[src/rtl/pt_pkg.sv]
// Shared constants and state encodings for the PT2262 UART command front-end.
package pt_pkg;

  localparam logic [7:0] SYNC_BYTE = 8'hA5;
  localparam int         WORD_W    = 24;

  typedef enum logic [1:0] {
    CB_ZERO = 2'b00,
    CB_ONE  = 2'b01,
    CB_HIZ  = 2'b10,
    CB_OFF  = 2'b11
  } codebit_t;

  typedef enum logic [2:0] {
    P_SYNC, P_REP, P_D2, P_D1, P_D0, P_CHK
  } parse_state_t;

  typedef enum logic [1:0] {
    E_ARM, E_HOLD, E_WAIT
  } eng_state_t;

  typedef enum logic [1:0] {
    RX_IDLE, RX_START, RX_DATA, RX_STOP
  } rx_state_t;

  function automatic logic [7:0] frame_chk(input logic [7:0] rep, input logic [7:0] d2,
                                           input logic [7:0] d1, input logic [7:0] d0);
    return rep ^ d2 ^ d1 ^ d0;
  endfunction

endpackage

[src/rtl/pt_uart_rx.sv]
// 8N1 UART receiver: 2-FF synchronizer, glitch-filtered start bit, centre sampling.
module pt_uart_rx
  import pt_pkg::*;
#(
  parameter int CLKS_PER_BIT = 16
) (
  input  logic       clk,
  input  logic       rst,
  input  logic       rx,
  output logic [7:0] rx_byte,
  output logic       byte_valid,
  output logic       stop_err,
  output logic       rx_busy
);

  localparam int CW = $clog2(CLKS_PER_BIT);

  logic            rx_meta, rx_sync, rx_prev;
  rx_state_t       state;
  logic [CW-1:0]   cnt;
  logic [2:0]      bit_idx;
  logic [7:0]      shreg;

  // Synchronizer resets to the idle line level so reset never looks like a start edge.
  // NOTE: sequential state uses non-blocking assignments so every register samples pre-edge values.
  always_ff @(posedge clk) begin
    if (rst) begin
      rx_meta <= 1'b1;
      rx_sync <= 1'b1;
      rx_prev <= 1'b1;
    end else begin
      rx_meta <= rx;
      rx_sync <= rx_meta;
      rx_prev <= rx_sync;
    end
  end

  always_ff @(posedge clk) begin
    if (rst) begin
      state      <= RX_IDLE;
      cnt        <= '0;
      bit_idx    <= '0;
      shreg      <= '0;
      rx_byte    <= '0;
      byte_valid <= 1'b0;
      stop_err   <= 1'b0;
    end else begin
      byte_valid <= 1'b0;
      stop_err   <= 1'b0;
      case (state)
        RX_IDLE: begin
          cnt <= '0;
          if (rx_prev && !rx_sync) state <= RX_START;
        end
        RX_START: begin
          if (cnt == CW'(CLKS_PER_BIT / 2 - 1)) begin
            cnt     <= '0;
            bit_idx <= '0;
            state   <= rx_sync ? RX_IDLE : RX_DATA;
          end else begin
            cnt <= cnt + 1'b1;
          end
        end
        RX_DATA: begin
          if (cnt == CW'(CLKS_PER_BIT - 1)) begin
            cnt     <= '0;
            shreg   <= {rx_sync, shreg[7:1]};
            bit_idx <= bit_idx + 1'b1;
            if (bit_idx == 3'd7) state <= RX_STOP;
          end else begin
            cnt <= cnt + 1'b1;
          end
        end
        RX_STOP: begin
          if (cnt == CW'(CLKS_PER_BIT - 1)) begin
            state <= RX_IDLE;
            if (rx_sync) begin
              rx_byte    <= shreg;
              byte_valid <= 1'b1;
            end else begin
              stop_err <= 1'b1;
            end
          end else begin
            cnt <= cnt + 1'b1;
          end
        end
        default: state <= RX_IDLE;
      endcase
    end
  end

  assign rx_busy = (state != RX_IDLE);

endmodule

[src/rtl/pt_uart_cmd.sv]
// UART command parser and repeat engine driving ad/ld into pt_enc.
// Optional CHK byte enabled by defining PT_CMD_CHECKSUM_EN.
module pt_uart_cmd
  import pt_pkg::*;
#(
  parameter int CLKS_PER_BIT = 16,
  parameter int TIMEOUT_BITS = 20
) (
  input  logic              clk,
  input  logic              rst,
  input  logic              rx,
  input  logic              enc_done,
  output logic [WORD_W-1:0] ad,
  output logic              ld,
  output logic              busy,
  output logic              frame_ok,
  output logic              frame_err
);

  localparam int TO_CYCLES = TIMEOUT_BITS * CLKS_PER_BIT;
  localparam int TW        = $clog2(TO_CYCLES + 1);

  logic [7:0]        rx_byte;
  logic              byte_valid, stop_err, rx_busy;
  parse_state_t      pstate;
  eng_state_t        estate;
  logic [7:0]        rep_q, d2_q, d1_q;
  logic [TW-1:0]     timer;
  logic [7:0]        rem;
  logic              hold_cnt;
  logic              accept, chk_bad;
  logic [WORD_W-1:0] new_word;

  pt_uart_rx #(.CLKS_PER_BIT(CLKS_PER_BIT)) u_rx (
    .clk        (clk),
    .rst        (rst),
    .rx         (rx),
    .rx_byte    (rx_byte),
    .byte_valid (byte_valid),
    .stop_err   (stop_err),
    .rx_busy    (rx_busy)
  );

`ifdef PT_CMD_CHECKSUM_EN
  logic [7:0] d0_q;
`endif

  // NOTE: every always_comb output gets a default first, so no path can infer a latch.
  always_comb begin
    accept   = 1'b0;
    chk_bad  = 1'b0;
`ifdef PT_CMD_CHECKSUM_EN
    new_word = {d2_q, d1_q, d0_q};
    if (byte_valid && pstate == P_CHK) begin
      if (rx_byte == frame_chk(rep_q, d2_q, d1_q, d0_q)) accept  = 1'b1;
      else                                               chk_bad = 1'b1;
    end
`else
    new_word = {d2_q, d1_q, rx_byte};
    if (byte_valid && pstate == P_D0) accept = 1'b1;
`endif
  end

  // Timer only runs on an idle line mid-frame, so it measures the gap between bytes.
  always_ff @(posedge clk) begin
    if (rst) begin
      pstate    <= P_SYNC;
      rep_q     <= '0;
      d2_q      <= '0;
      d1_q      <= '0;
`ifdef PT_CMD_CHECKSUM_EN
      d0_q      <= '0;
`endif
      timer     <= '0;
      frame_err <= 1'b0;
    end else begin
      frame_err <= 1'b0;
      if (pstate == P_SYNC || rx_busy || byte_valid) timer <= '0;
      else                                           timer <= timer + 1'b1;

      if (stop_err) begin
        frame_err <= 1'b1;
        pstate    <= P_SYNC;
      end else if (byte_valid) begin
        case (pstate)
          P_SYNC: if (rx_byte == SYNC_BYTE) pstate <= P_REP;
          P_REP:  begin rep_q <= rx_byte; pstate <= P_D2; end
          P_D2:   begin d2_q  <= rx_byte; pstate <= P_D1; end
          P_D1:   begin d1_q  <= rx_byte; pstate <= P_D0; end
`ifdef PT_CMD_CHECKSUM_EN
          P_D0:   begin d0_q  <= rx_byte; pstate <= P_CHK; end
`else
          P_D0:   pstate <= P_SYNC;
`endif
          P_CHK:  begin frame_err <= chk_bad; pstate <= P_SYNC; end
          default: pstate <= P_SYNC;
        endcase
      end else if (timer == TW'(TO_CYCLES)) begin
        frame_err <= 1'b1;
        pstate    <= P_SYNC;
      end
    end
  end

  // A frame accepted while ARM fires still lets that ld out, but its REP overrides rem.
  always_ff @(posedge clk) begin
    if (rst) begin
      ad       <= '0;
      rem      <= '0;
      frame_ok <= 1'b0;
      ld       <= 1'b0;
      busy     <= 1'b0;
      estate   <= E_ARM;
      hold_cnt <= 1'b0;
    end else begin
      frame_ok <= accept;
      ld       <= 1'b0;
      busy     <= (rem != 8'd0) || !enc_done;
      case (estate)
        E_ARM: begin
          if (enc_done && rem != 8'd0) begin
            ld       <= 1'b1;
            rem      <= rem - 8'd1;
            hold_cnt <= 1'b0;
            estate   <= E_HOLD;
          end
        end
        E_HOLD: begin
          if (hold_cnt) estate   <= E_WAIT;
          else          hold_cnt <= 1'b1;
        end
        E_WAIT: if (enc_done) estate <= E_ARM;
        default: estate <= E_ARM;
      endcase
      if (accept) begin
        ad  <= new_word;
        rem <= rep_q;
      end
    end
  end

endmodule

[config.mk]
export PLATFORM = asap7
export DESIGN_NAME = pt_uart_cmd
export DESIGN_NICKNAME = d
export VERILOG_FILES = /design/src/rtl/pt_pkg.sv /design/src/rtl/pt_uart_rx.sv /design/src/rtl/pt_uart_cmd.sv
export SDC_FILE = /design/constraint.sdc
export NUM_CORES = 1
export LEC_CHECK = 0
export BUFFER_PORTS_ARGS = -buffer_cell BUFx2_ASAP7_75t_R
export CAP_MARGIN = 20
export CELL_PAD_IN_SITES_DETAIL_PLACEMENT = 0
export CELL_PAD_IN_SITES_GLOBAL_PLACEMENT = 2
export CORE_ASPECT_RATIO = 0.7
export CORE_MARGIN = 2
export CORE_UTILIZATION = 40
export CORNER = BC
export CTS_CLUSTER_SIZE = 30
export DETAILED_ROUTE_END_ITERATION = 10
export PLACE_DENSITY = 0.83
export SETUP_SLACK_MARGIN = 50.0
export SYNTH_ARGS = -nofsm -noshare
export SYNTH_HDL_FRONTEND = slang
export SYNTH_SLANG_ARGS = --single-unit
[constraint.sdc]
# times in ps, capacitances in fF
create_clock -name clk -period 250 [get_ports clk]
set_input_delay 25 -clock clk [delete_from_list [all_inputs] [get_ports clk]]
set_output_delay 25 -clock clk [all_outputs]
set_load 3 [all_outputs]
[asap7_excerpts/config.mk]
# Some lines of asap7/config.mk
# A value set with ?= is a default, which the design's own settings replace.
export DONT_USE_CELLS          = *x1p*_ASAP7* *xp*_ASAP7*
export DONT_USE_CELLS          += SDF* ICG*
export PLACE_DENSITY ?= 0.60
export MIN_ROUTING_LAYER       ?= M2
export MIN_CLK_ROUTING_LAYER   ?= M4
export MAX_ROUTING_LAYER       ?= M7
[asap7_excerpts/tech.lef]
# Some lines of asap7/lef/asap7_tech_1x_201209.lef
LAYER M1
  TYPE ROUTING ;
  DIRECTION VERTICAL ;
  PITCH 0.036 ;
  WIDTH 0.018 ;
END M1
LAYER M2
  TYPE ROUTING ;
  DIRECTION HORIZONTAL ;
  WIDTH 0.018 ;
  PITCH 0.045 0.036 ;
END M2
LAYER M3
  TYPE ROUTING ;
  DIRECTION VERTICAL ;
  PITCH 0.036 ;
  WIDTH 0.018 ;
END M3
LAYER M4
  TYPE ROUTING ;
  DIRECTION HORIZONTAL ;
  PITCH 0.048 ;
  WIDTH 0.024 ;
END M4
LAYER M5
  TYPE ROUTING ;
  DIRECTION VERTICAL ;
  PITCH 0.048 ;
  WIDTH 0.024 ;
END M5
LAYER M6
  TYPE ROUTING ;
  DIRECTION HORIZONTAL ;
  PITCH 0.064 ;
  WIDTH 0.032 ;
END M6
LAYER M7
  TYPE ROUTING ;
  DIRECTION VERTICAL ;
  PITCH 0.064 ;
  WIDTH 0.032 ;
  TYPE ROUTING ;
  DIRECTION VERTICAL ;
END M7
# Some lines of asap7/lef/asap7sc7p5t_28_R_1x_220121a.lef
SITE asap7sc7p5t
  CLASS CORE ;
  SIZE 0.054 BY 0.270 ;
END asap7sc7p5t
[asap7_excerpts/setRC.tcl]
# Some lines of asap7/setRC.tcl
# Resistance in kohm and capacitance in fF, per um of wire. Final timing uses extracted values instead.
set_layer_rc -layer M2 -resistance 4.62311E-02 -capacitance 1.84542E-01
set_layer_rc -layer M3 -resistance 3.63251E-02 -capacitance 1.53955E-01
set_layer_rc -layer M4 -resistance 2.03083E-02 -capacitance 1.89434E-01
set_layer_rc -layer M5 -resistance 1.93005E-02 -capacitance 1.71593E-01
set_layer_rc -layer M6 -resistance 1.18619E-02 -capacitance 1.76146E-01
set_layer_rc -layer M7 -resistance 1.25311E-02 -capacitance 1.47030E-01
set_wire_rc -signal -resistance 3.23151E-02 -capacitance 1.73323E-01
set_wire_rc -clock -resistance 5.13971E-02 -capacitance 1.44549E-01
[asap7_excerpts/cells.lib]
/* An excerpt, not the whole library; the values are those that the flow read. It holds, for a
   selection of cell families, the type with the most instances after synthesis of run 1. Some cells
   of the worst setup path after layout of run 1 are included. Delay tables are given for some arcs
   of that path, cut to the rows and columns near its slews and loads. Of an arc's conditions, only
   those that set its delay on the path are kept. The other tables are samples, cut to their first
   index points. All files have the units and conditions of the first. Everything else is left out.
   */
/* asap7/lib/NLDM/asap7sc7p5t_INVBUF_RVT_FF_nldm_220122.lib.gz */
library (asap7sc7p5t_INVBUF_RVT_FF_nldm_211120) {
  delay_model : table_lookup;
  capacitive_load_unit (1,ff);
  leakage_power_unit : "1pW";
  time_unit : "1ps";
  voltage_unit : "1V";
  nom_temperature : 0;
  nom_voltage : 0.77;
  operating_conditions (PVT_0P77V_0C) {
    process : 1;
    temperature : 0;
    voltage : 0.77;
  }
  cell (INVx1_ASAP7_75t_R) {
    area : 0.04374;
    leakage_power () {
      value : 32.6162;
    }
    pin (Y) {
      direction : output;
      function : "!A";
      max_capacitance : 46.08;
    }
    pin (A) {
      direction : input;
      capacitance : 0.683716;
    }
  }
}
/* asap7/lib/NLDM/asap7sc7p5t_OA_RVT_FF_nldm_211120.lib.gz */
library (asap7sc7p5t_OA_RVT_FF_nldm_211120) {
  lu_table_template (delay_template_7x7_x1) {
    variable_1 : input_net_transition;
    variable_2 : total_output_net_capacitance;
  }
  cell (OA211x2_ASAP7_75t_R) {
    area : 0.11664;
    pin (Y) {
      direction : output;
      function : "(A1 * B * C) + (A2 * B * C)";
      max_capacitance : 92.16;
      timing () {
        related_pin : "B";
        timing_sense : positive_unate;
        timing_type : combinational;
        when : "(A1 * !A2 * C)";
        cell_rise (delay_template_7x7_x1) {
          index_1 ("5, 10, 20, 40");
          index_2 ("1.44, 2.88");
          values ( \
            "19.9853, 22.859", \
            "21.0047, 23.8775", \
            "23.1398, 26.0131", \
            "26.4805, 29.3783" \
          );
        }
      }
    }
    pin (A1) {
      direction : input;
      capacitance : 0.541166;
    }
    pin (A2) {
      direction : input;
      capacitance : 0.570419;
    }
    pin (B) {
      direction : input;
      capacitance : 0.437017;
    }
    pin (C) {
      direction : input;
      capacitance : 0.447261;
    }
  }
}
/* asap7/lib/NLDM/asap7sc7p5t_SIMPLE_RVT_FF_nldm_211120.lib.gz */
library (asap7sc7p5t_SIMPLE_RVT_FF_nldm_250407) {
  lu_table_template (delay_template_7x7) {
    variable_1 : input_net_transition;
    variable_2 : total_output_net_capacitance;
  }
  cell (NAND2x1_ASAP7_75t_R) {
    area : 0.08748;
    cell_leakage_power : 73.0228;
    leakage_power () {
      value : 73.0228;
    }
    pin (Y) {
      direction : output;
      function : "(!A) + (!B)";
      max_capacitance : 46.08;
      timing () {
        related_pin : "B";
        timing_sense : negative_unate;
        timing_type : combinational;
        cell_rise (delay_template_7x7) {
          index_1 ("20, 40, 80");
          index_2 ("0.72, 1.44");
          values ( \
            "10.0462, 12.84", \
            "13.3297, 16.99", \
            "18.2496, 23.0692" \
          );
        }
      }
    }
    pin (A) {
      direction : input;
      capacitance : 1.07898;
    }
    pin (B) {
      direction : input;
      capacitance : 1.08055;
    }
  }
  cell (OR2x4_ASAP7_75t_R) {
    area : 0.11664;
    pin (Y) {
      direction : output;
      function : "(A) + (B)";
      max_capacitance : 184.32;
      timing () {
        related_pin : "A";
        timing_sense : positive_unate;
        timing_type : combinational;
        cell_fall (delay_template_7x7) {
          index_1 ("20, 40");
          index_2 ("11.52, 23.04");
          values ( \
            "34.3681, 42.2595", \
            "38.7146, 46.6244" \
          );
        }
      }
    }
    pin (A) {
      direction : input;
      capacitance : 0.573016;
    }
    pin (B) {
      direction : input;
      capacitance : 0.571923;
    }
  }
  cell (OR3x1_ASAP7_75t_R) {
    area : 0.08748;
    pin (Y) {
      direction : output;
      function : "(A) + (B) + (C)";
      max_capacitance : 46.08;
      timing () {
        related_pin : "C";
        timing_sense : positive_unate;
        timing_type : combinational;
        cell_fall (delay_template_7x7) {
          index_1 ("20, 40");
          index_2 ("2.88, 5.76, 11.52");
          values ( \
            "29.1497, 36.5426, 50.231", \
            "31.9081, 39.4055, 53.1461" \
          );
        }
      }
    }
    pin (A) {
      direction : input;
      capacitance : 0.653695;
    }
    pin (B) {
      direction : input;
      capacitance : 0.613187;
    }
    pin (C) {
      direction : input;
      capacitance : 0.646268;
    }
  }
  cell (OR4x1_ASAP7_75t_R) {
    area : 0.10206;
    pin (Y) {
      direction : output;
      function : "(A) + (B) + (C) + (D)";
      max_capacitance : 46.08;
      timing () {
        related_pin : "A";
        timing_sense : positive_unate;
        timing_type : combinational;
        cell_fall (delay_template_7x7) {
          index_1 ("20, 40");
          index_2 ("1.44, 2.88, 5.76");
          values ( \
            "28.3186, 33.0125, 40.9382", \
            "33.297, 38.0753, 46.0905" \
          );
        }
      }
    }
    pin (A) {
      direction : input;
      capacitance : 0.65693;
    }
    pin (B) {
      direction : input;
      capacitance : 0.613645;
    }
    pin (C) {
      direction : input;
      capacitance : 0.612334;
    }
    pin (D) {
      direction : input;
      capacitance : 0.630443;
    }
  }
}
/* asap7/lib/NLDM/asap7sc7p5t_SEQ_RVT_FF_nldm_220123.lib */
library (asap7sc7p5t_SEQ_RVT_FF_nldm_220123) {
  lu_table_template (delay_template_7x7) {
    variable_1 : input_net_transition;
    variable_2 : total_output_net_capacitance;
  }
  power_lut_template (passive_power_template_7x1) {
    variable_1 : input_transition_time;
  }
  cell (DFFHQNx1_ASAP7_75t_R) {
    area : 0.2916;
    leakage_power () {
      value : 150.698;
    }
    pin (QN) {
      direction : output;
      function : "IQN";
      max_capacitance : 46.08;
    }
    pin (CLK) {
      direction : input;
      capacitance : 0.52201;
      internal_power () {
        when : "(!D * !QN)";
        fall_power (passive_power_template_7x1) {
          index_1 ("5, 10");
          values ( \
            "0.729938, 0.724046" \
          );
        }
      }
    }
    pin (D) {
      direction : input;
      capacitance : 0.62135;
    }
    ff (IQN,IQNN) {
      clocked_on : "CLK";
      next_state : "!D";
    }
  }
  cell (DFFHQNx2_ASAP7_75t_R) {
    area : 0.30618;
    pin (QN) {
      direction : output;
      function : "IQN";
      max_capacitance : 92.16;
      timing () {
        related_pin : "CLK";
        timing_sense : non_unate;
        timing_type : rising_edge;
        cell_fall (delay_template_7x7) {
          index_1 ("20, 40, 80");
          index_2 ("2.88, 5.76, 11.52");
          values ( \
            "48.2708, 54.794, 64.5851", \
            "52.2227, 58.7419, 68.5314", \
            "57.3981, 63.9267, 73.7042" \
          );
        }
      }
    }
    pin (CLK) {
      direction : input;
      capacitance : 0.521959;
    }
    pin (D) {
      direction : input;
      capacitance : 0.621553;
    }
    ff (IQN,IQNN) {
      clocked_on : "CLK";
      next_state : "!D";
    }
  }
}
; The excerpt's cells in the synthesized netlist of run 1
[synth_cell_usage]
columns = cell, count, total_area_um2
row1 = DFFHQNx1, 105, 30.618
row2 = NAND2x1, 83, 7.261
row3 = INVx1, 67, 2.931
row4 = OA211x2, 66, 7.698
row5 = OR3x1, 15, 1.312
row6 = OR4x1, 5, 0.510
row7 = types not in the excerpt (22), 143, 13.895
row8 = total, 484, 64.225

; Cell delays on the worst setup path of the routed design of run 1
; With extracted wires. A load is pins plus wire; the timer also models wire resistance, so a delay can differ from the table's value at that load.
[layout_path_start]
kind = register -> register
launch_clock_arrival_ps = 49.4
[layout_arcs]
columns = cell, pins, edges, wire_delay_in_ps, in_slew_ps, fanout, load_fF, cell_delay_ps, t_out_ps
row1 = DFFHQNx2, CLK->QN, rise->fall, 0.0, 21.5, 4, 3.16, 49.1, 98.6
row2 = OR3x1, C->Y, fall->fall, 0.2, 21.8, 5, 3.65, 31.2, 129.9
row3 = OR4x1, A->Y, fall->fall, 0.4, 23.8, 3, 2.66, 33.2, 163.5
row4 = OR2x4, A->Y, fall->fall, 0.2, 20.9, 17, 17.30, 36.7, 200.3
row5 = NAND2x1, B->Y, fall->rise, 3.7, 34.0, 1, 0.57, 11.6, 215.6
row6 = OA211x2, B->Y, rise->rise, 0.0, 14.3, 1, 0.79, 20.6, 236.3
[layout_capture]
t_arrival_ps = 236.4
required_ps = 291.4
slack_ps = 55.1

==> metrics.yaml, run 1 <==
status: "completed"
p_sw_uw: 383
rsz0062_at_grt: "true"
slowest_stage: "DFFHQNx2"
dieHeight_um: 14.6
skew_ps: 3.33
htree_levels: 3
wirelength_um: 1040
post_drt_wl_per_cell_um: 1.77
ys_seq_area_share_pct: 47.7
final_nets: 512
required_ps: 291
drc: 0
critPathMaxStageDelay_ps: 49
grt_max_degree: 80
clockBufferDepth: 2
routed-via-count: 3986
cp_num_buf_inv: 0
relSlewSlack_pct: 65.9
gp_congestion: 0.520
cts_root_buffer: "BUFx4"
synth_fa_ha_area_share_pct: 0
clkSlewWorstSetupHoldPaths_ps: 22
p_seq_share_pct: 51.7
setup_viol_count_final: 0
antenna_cells: 0
max-cap-violations: 0
ys_warn_count: 1
combPwrFrac_pct: 21.1
r2r_start: "u_rx.cnt[0]"
fin_tns_setup_ps: 0
vias_per_cell: 6.78
cts_tree: "done"
hold_start: "rst"
path_delay_family: "simple AND/OR/NAND/NOR gates"
num_io_pins: 32
tightest_slew_ps: 109
dpl_cell_area_sq_um: 66.7
finalInstanceArea_sq_um: 69.2
fin_cells: 588
io_buffers: 31
detail_route.iter0.violations: 135
firstDrtPassIters: 4
die_x_um: 19.1
grt_pass1_vias: 3651
power_density_nw_per_um2: 19900
synth_area_sq_um: 64.2
gr-total-overflow: 0
cp-end-kind: "flop"
cp_max_fo: 17
gr-usage-all-layers_pct: 4.63
areaGrowthSynthToFinish_pct: 7.74
postSynthCellCount: 484
synth_xor_area_share_pct: 0.999
peakVddDrop_v: 0.00666
synth.largest_area_cell: "DFFHQNx1"
path_class: "reg -> reg"
multi_input_area_sq_um: 28.0
synth-seq-cells: 105
start_kind: "flop"
start_util_pct: 41.5
cts_made_buffers: 9
p_leak_nw: 46.3
yosys-top-cells-area: "DFFHQNx1 48%, OA211x2 12%, NAND2x1 11%"
yosysTopAreaCellShare_pct: 47.7
synth_area_per_cell_sq_um: 0.133
cp_data_arrival_time_ps: 236
clk_latency_ps: 50
yosysUniqueCellTypes: 28
grt_pass1_wl_um: 1720
rows: 38
drtAntennaViolNets: 0
max_freq_mhz: 5130
finalMaxSlewViolations: 0
hold_violations: 0
period_minus_slack_ps: 195
synthSimpleGateAreaFrac_pct: 24.2
synth-compound-area-share_pct: 18.3
synth_comb_area_leader: "simple AND/OR/NAND/NOR gates"
swShare_pct: 27.8
post-route-period-util_pct: 78.0
p_int_uw: 996
holdWs_ps: 6.70
crit_chain: "OR3x1, OR4x1, OR2x4, NAND2x1, OA211x2"
die_area_sq_um: 280
layout-drive-gt1-share_pct: 33.4
power_frac_clock_pct: 27.2
synth_fp_nets: 488
hpwlAfterDp_um: 714
hold_path.class: "in -> reg"
startpoint: "u_rx.cnt[0]"
clock_sinks: 105
fill_cells: 776
numPlacedInstances: 566
core_region_area_sq_um: 155
seqCellArea_sq_um: 30.6
-- routing by layer --
layer  wire length, um  vias up  global-route usage [%]  share of wire (%)
M7                   0        -                       0                  0
M6                   0        0                       0                  0
M5                  20        0                    1.09                1.9
M4                  64       34                    1.87                6.1
M3                 478      156                    8.52                 46
M2                 479     2132                    11.1                 46
M1                   -     1664                       -                  -
-- synthesized netlist by cell type, drive strengths merged --
cell type    n
XOR2         3
AOI211       1
OR3         15
XNOR2        1
NAND2       83
OA211       66
AND5         2
OR2         15
NOR2         8
AO221        2
OR5          3
DFFHQN     105
OA22         1
AND4        12
AND2        12
NAND3        1
OR4          5
AND3        16
BUF         33
OAI21        3
INV         67
AO21        10
AO32         3
OA21         8
AOI21        9
-- flip-flops by register name (all words and copies together), names as in the netlist --
signal / cells
u_rx.state: 2
timer: 9
rem: 8
ld: 1
rep_q: 8
u_rx.cnt: 4
pstate: 3
d2_q: 8
busy: 1
estate: 2
u_rx.rx_prev: 1
u_rx.stop_err: 1
u_rx.bit_idx: 3
u_rx.byte_valid: 1
frame_ok: 1
frame_err: 1
u_rx.rx_sync: 1
hold_cnt: 1
u_rx.rx_byte: 8
u_rx.rx_meta: 1
u_rx.shreg: 8
ad: 24
d1_q: 8
-- worst reg2reg max path, delay by kind of cell, from the launching register on --
kind             cells  stage delay (ps)
flip-flops           1               49
AO/OA/AOI/OAI        1               21
AND/OR/NAND/NOR      4              117
-- worst paths after layout --
check,end,slack (ps),depth (start not counted)
hold / removal,frame_err,7,3
hold reg to reg,u_rx.rx_sync,31,1
setup / recovery,u_rx.rx_byte[6],55,5
setup reg to reg,u_rx.rx_byte[6],55,5
-- kinds of logic (layout without fill, tap and decap cells) --
| family | count (synthesis) | in the layout |
|---|---|---|
| buffers and inverters | 100 | 128 |
| xor gates and xnor gates | 4 | 4 |
| and+or+nand+nor | 172 | 172 |
| AOI/OAI and AO/OA | 103 | 103 |
| DFF | 105 | 105 |
-- cells in the final DEF, fill, tap and decap left out, types with 3 or more instances in the layout --
| cell | n |
|---|---|
| AND4x1 | 12 |
| OA211x2 | 66 |
| AO32x1 | 3 |
| OR4x1 | 5 |
| OR2x2 | 14 |
| OAI21x1 | 3 |
| DFFHQNx1 | 103 |
| AOI21x1 | 9 |
| OR3x1 | 15 |
| BUFx2 | 35 |
| AND3x1 | 16 |
| AO21x1 | 10 |
| XOR2x2 | 3 |
| AND2x2 | 12 |
| NOR2x1 | 8 |
| BUFx4 | 9 |
| OA21x2 | 8 |
| BUFx3 | 11 |
| NAND2x1 | 82 |
| INVx1 | 67 |
-- timing repair --
action,in CTS,in global routing
setup buffers,0,4
endpoints found under the setup margin,7,14
hold buffers,3,0
hold endpoints to repair,3,0
resized for setup,1,3
pin swaps,0,1
-- metrics by stage --
stage | power [mW] | utilization (%) | setup WS [ps]
detailed placement | 1.02 | 43.2 | 47.4
global route | 1.42 | 44.8 | 49.4
CTS | 1.38 | 44.5 | 50.9
finish | 1.38 | 44.8 | 55.1
global placement | 1.02 | 43.2 | 49.8
floorplan | 0.997 | - | 44.0
-- final cells by class --
cell class	count	share of cell area [%]
clock buffers	12	2.23
clock inverters	3	0.379
repair buffers	46	5.18
flip-flops and latches	105	44.3
inverters	67	4.24
multi-input cells	279	40.5
well taps	76	3.20
-- power by group through the flow --
stage / sequential [mW] / clock (mW) / combinational [mW]
2_1_floorplan: 0.735 / 0 / 0.261
5_1_grt: 0.716 / 0.399 / 0.306
4_1_cts: 0.713 / 0.381 / 0.284
3_3_place_gp: 0.740 / 0 / 0.281
6_report: 0.714 / 0.375 / 0.291
3_5_place_dp: 0.739 / 0 / 0.282
No activity file was read; power rests on OpenSTA's default activity.
==> run 2, diff against run 1 <==
Settings changed: ABC_AREA set to 1, CORE_UTILIZATION 40 to 41, PLACE_DENSITY 0.83 to 0.84.
Clock period 250 ps to 200 ps, I/O delays scaled along.
==> metrics.yaml, run 2 <==
cp_max_fo: 6
rsz0062_at_grt: "true"
dieHeight_um: 14.9
clock_sinks: 105
htree_levels: 3
synth_fp_nets: 531
post_drt_wl_per_cell_um: 1.86
synth_area_per_cell_sq_um: 0.133
gr-total-overflow: 0
antenna_cells: 0
tightest_slew_ps: 120
r2r_slack_ps: 36
detail_route.iter0.violations: 78
setup_viol_count_final: 0
clkSlewWorstSetupHoldPaths_ps: 20
synthFlopType: "DFFHQNx1"
peakVddDrop_v: 0.00811
drc: 0
cp_data_arrival_time_ps: 206
core_region_area_sq_um: 163
finalMaxSlewViolations: 0
drtAntennaViolNets: 0
status: "completed"
gr-usage-all-layers_pct: 5.62
wirelength_um: 1350
relSlewSlack_pct: 62.7
power_density_nw_per_um2: 22900
p_leak_nw: 63.1
max-cap-violations: 0
dpl_cell_area_sq_um: 74.3
cts_made_buffers: 9
cts_root_buffer: "BUFx4"
synth.largest_area_cell: "DFFHQNx1"
grt_pass1_vias: 4353
holdWs_ps: 6.15
vias_per_cell: 6.37
period_minus_slack_ps: 164
hpwlAfterDp_um: 882
hold_path.class: "in -> reg"
gp_congestion: 0.533
final_nets: 651
yosys-top-cells-area: "DFFHQNx1 44%, NOR2x1 7.6%, OA21x2 7.3%"
ys_seq_area_share_pct: 43.8
skew_ps: 3.71
die_area_sq_um: 292
yosysTopAreaCellShare_pct: 43.8
finalInstanceArea_sq_um: 86.5
synth.most_common_cell: "DFFHQNx1"
start_kind: "flop"
hold_violations: 0
num_io_pins: 32
routed-via-count: 4643
reg_top3: "ad (24), timer (9)"
top_register: "ad"
required_ps: 242
layout_common_cells: "100 x DFFHQNx1, 73 x INVx1, 65 x BUFx3"
synth_common_cells: "105 x DFFHQNx1, 78 x INVx1, 61 x NOR2x1, 50 x OA21x2, 39 x AOI21x1"
fin_cells: 729
synthArstFlopShare_pct: 0
numPlacedInstances: 629
clk_latency_ps: 50
io_buffers: 31
layout-drive-gt1-share_pct: 41.6
start_util_pct: 42.8
synth_area_sq_um: 69.8
fin_util_pct: 53.0
clockBufferDepth: 2
areaGrowthSynthToFinish_pct: 23.9
yosysUniqueCellTypes: 33
firstDrtPassIters: 2
rows: 39
ys_warn_count: 1
grt_pass1_wl_um: 2180
path_class: "reg -> reg"
synth-seq-cells: 105
die_x_um: 19.6
max_freq_mhz: 6100
cp-end-kind: "flop"
cts_tree: "done"
post-route-period-util_pct: 81.9
postSynthCellCount: 527
largest_register_ffs: 24
grt_max_degree: 63
fin_tns_setup_ps: 0
mostFrequentLayoutCell: "DFFHQNx1"
==> run 2: worst max-delay path, cell delays in order (launching register included) <==
cell	delay, ps
DFFHQNx2	48
INVx2	14
NAND2x2	8
NOR2x2	13
BUFx6f	18
INVx6	8
BUFx12f	15
OAI21x1	9
NOR2x1	10
NOR2x1	8
==> run 2: final timing paths <==
path,to,cells after the start,start
worst max-delay path,rem[1],9,u_rx.byte_valid
worst min-delay path,u_rx.rx_meta,4,rx
worst max register to register,rem[1],9,u_rx.byte_valid
worst min register to register,u_rx.rx_sync,1,u_rx.rx_meta
==> run 2: what timing repair did <==
| action | CTS | global route |
|---|---|---|
| hold endpoints to repair | 4 | 0 |
| hold buffers | 4 | 0 |
| pin swaps | 26 | 42 |
| setup buffers | 51 | 20 |
| resized for setup | 44 | 22 |
| gates cloned | 7 | 3 |
| setup endpoints to repair | 90 | 93 |
==> run 2: kinds of logic (layout without fill, tap and decap cells) <==
family	Yosys count	in the layout	share of synthesized area, %
buffers and inverters	109	232	8.66
AND/OR/NAND/NOR	146	147	19.8
flip-flops	105	105	43.8
AO/OA/AOI/OAI	165	165	27.2
XOR/XNOR	2	2	0.459
==> run 2: final cells by class <==
class	count	area (sq um)
Inverter	85	4.01
Clock buffer	14	1.74
Multi-Input combinational cell	314	35.0
Tap cell	78	2.27
Clock inverter	1	0.0729
Timing Repair Buffer	129	12.4
Sequential cell	105	30.7
Fill cell	806	76.7
Timing Repair inverter	3	0.292
==> run 2: report_power, final <==
part / internal [mW] / total [mW] / switching, mW
clock: 0.214 / 0.470 / 0.256
sequential: 0.865 / 0.895 / 0.0308
combinational: 0.288 / 0.617 / 0.329
==> run 2: metal layers <==
metal	wire length, um	track usage [%]
M6	0	0
M7	0	0
M5	19	1.03
M4	88	1.73
M3	618	10.2
M2	629	14.4
==> run 2: metrics by stage <==
step / total power, mW / setup WS [ps]
global route: 2.04 / 32.2
CTS: 1.95 / 39.7
global placement: 1.42 / 20.6
floorplan: 1.38 / 23.8
detailed placement: 1.42 / 19.1
finish: 1.98 / 36.1
==> run 3, diff against run 2 <==
Clock period 200 ps to 170 ps, I/O delays scaled along.
==> metrics.yaml, run 3 (same netlist as run 2, synthesis figures left out) <==
status: "completed"
top_register: "ad"
hold_path.class: "in -> reg"
routed-via-count: 4873
finalMaxSlewViolations: 0
wirelength_um: 1360
drtAntennaViolNets: 0
power_density_nw_per_um2: 25600
rows: 39
path_class: "reg -> reg"
max_freq_mhz: 6140
mostFrequentLayoutCell: "BUFx3"
start_util_pct: 42.8
grt_pass1_vias: 4610
cp_data_arrival_time_ps: 206
start_kind: "flop"
cts_made_buffers: 9
clkSlewWorstSetupHoldPaths_ps: 22
cts_root_buffer: "BUFx4"
period_minus_slack_ps: 163
die_area_sq_um: 292
cts_tree: "done"
gr-usage-all-layers_pct: 5.74
largest_register_ffs: 24
gp_congestion: 0.536
rsz0062_at_grt: "true"
setup_viol_count_final: 0
ff2ff_path_depth: 7
clock_sinks: 105
reg_top3: "ad (24), timer (9)"
wl_m2_um: 642
peakVddDrop_v: 0.00934
skew_ps: 3.66
die_x_um: 19.6
relSlewSlack_pct: 48.9
drc: 0
num_io_pins: 32
required_ps: 213
clk_latency_ps: 50
finalInstanceArea_sq_um: 90.9
final_nets: 689
grt_pass1_wl_um: 2230
firstDrtPassIters: 6
layout_common_cells: "127 x BUFx3, 100 x DFFHQNx1, 72 x INVx1"
grt_max_degree: 63
gr-total-overflow: 0
dr_wl_m3_um: 616
tightest_slew_ps: 163
areaGrowthSynthToFinish_pct: 30.2
io_buffers: 31
layout-drive-gt1-share_pct: 45.2
hpwlAfterDp_um: 885
max-cap-violations: 0
post_drt_wl_per_cell_um: 1.78
vias_per_cell: 6.35
holdWs_ps: 2.96
clockBufferDepth: 2
fill_cells: 857
hold_violations: 0
detail_route.iter0.violations: 109
post-route-period-util_pct: 95.8
cp_max_fo: 6
dpl_cell_area_sq_um: 76.5
core_region_area_sq_um: 163
p_leak_nw: 69.5
min_path_cells: 4
antenna_cells: 0
m4WireLength_um: 86
htree_levels: 3
cp-end-kind: "flop"
dieHeight_um: 14.9
==> run 3: cell types whose count changed in the layout (fill, tap and decap cells not counted), sizes merged <==
cell,previous run,this run
BUF,143,183
INV,89,88
==> run 3: layout make-up <==
class | count | area (sq um) | area share [%]
Clock inverter | 2 | 0.146 | 0.160
Multi-Input combinational cell | 314 | 35.2 | 38.7
Timing Repair Buffer | 169 | 17.0 | 18.7
Inverter | 85 | 4.08 | 4.49
Sequential cell | 105 | 30.7 | 33.8
Clock buffer | 14 | 1.49 | 1.64
Tap cell | 78 | 2.27 | 2.50
Timing Repair inverter | 1 | 0.0729 | 0.0802
==> run 3: where the power goes <==
part	leakage (nW)	switching (mW)	internal (mW)	total (mW)
sequential	17.4	0.0369	1.02	1.05
clock	1.23	0.303	0.209	0.512
combinational	50.9	0.390	0.371	0.760
total	69.5	0.729	1.60	2.33
==> run 3: final timing paths <==
check,start,endpoint,slack (ps)
worst max-delay path,pstate[1],rem[1],7
worst min-delay path,enc_done,busy,3
worst min register to register,u_rx.rx_meta,u_rx.rx_sync,31
worst max register to register,pstate[1],rem[1],7
==> run 3: layer usage <==
layer	part of all wire (%)	track usage (%)
M4	6.3	1.78
M2	47	14.7
M3	45	10.5
M5	1.3	1.07
M7	0	0
M6	0	0
==> run 3: timing repair <==
item,4_1_cts,5_1_grt
hold endpoints to repair,4,0
setup endpoints to repair,128,130
setup buffers,72,17
pin swaps,35,22
resized for setup,75,20
hold buffers,5,0
gates cloned,9,1
==> run 3: metrics by stage <==
step           cells  util (%)  power (mW)  TNS (ps)  setup WS (ps)
3_5_place_dp     648      46.9        1.74     -4.88         -0.796
4_1_cts          750      54.2        2.29         0           8.80
5_1_grt          768      55.7        2.39    -0.288         -0.288
3_3_place_gp     648      46.9        1.73         0           1.80
2_1_floorplan    527         -        1.62     -55.2          -6.19
6_report         768      55.7        2.33         0           7.12
==> run 3: worst max-delay path, cell delays in order, from the launching register on <==
cell and delay [ps]:
DFFHQNx1 48, NAND2x1 20, NOR2x2 16, BUFx6f 18
AOI21x1 16, BUFx6f 19, NOR2x1 10, NOR2x1 8
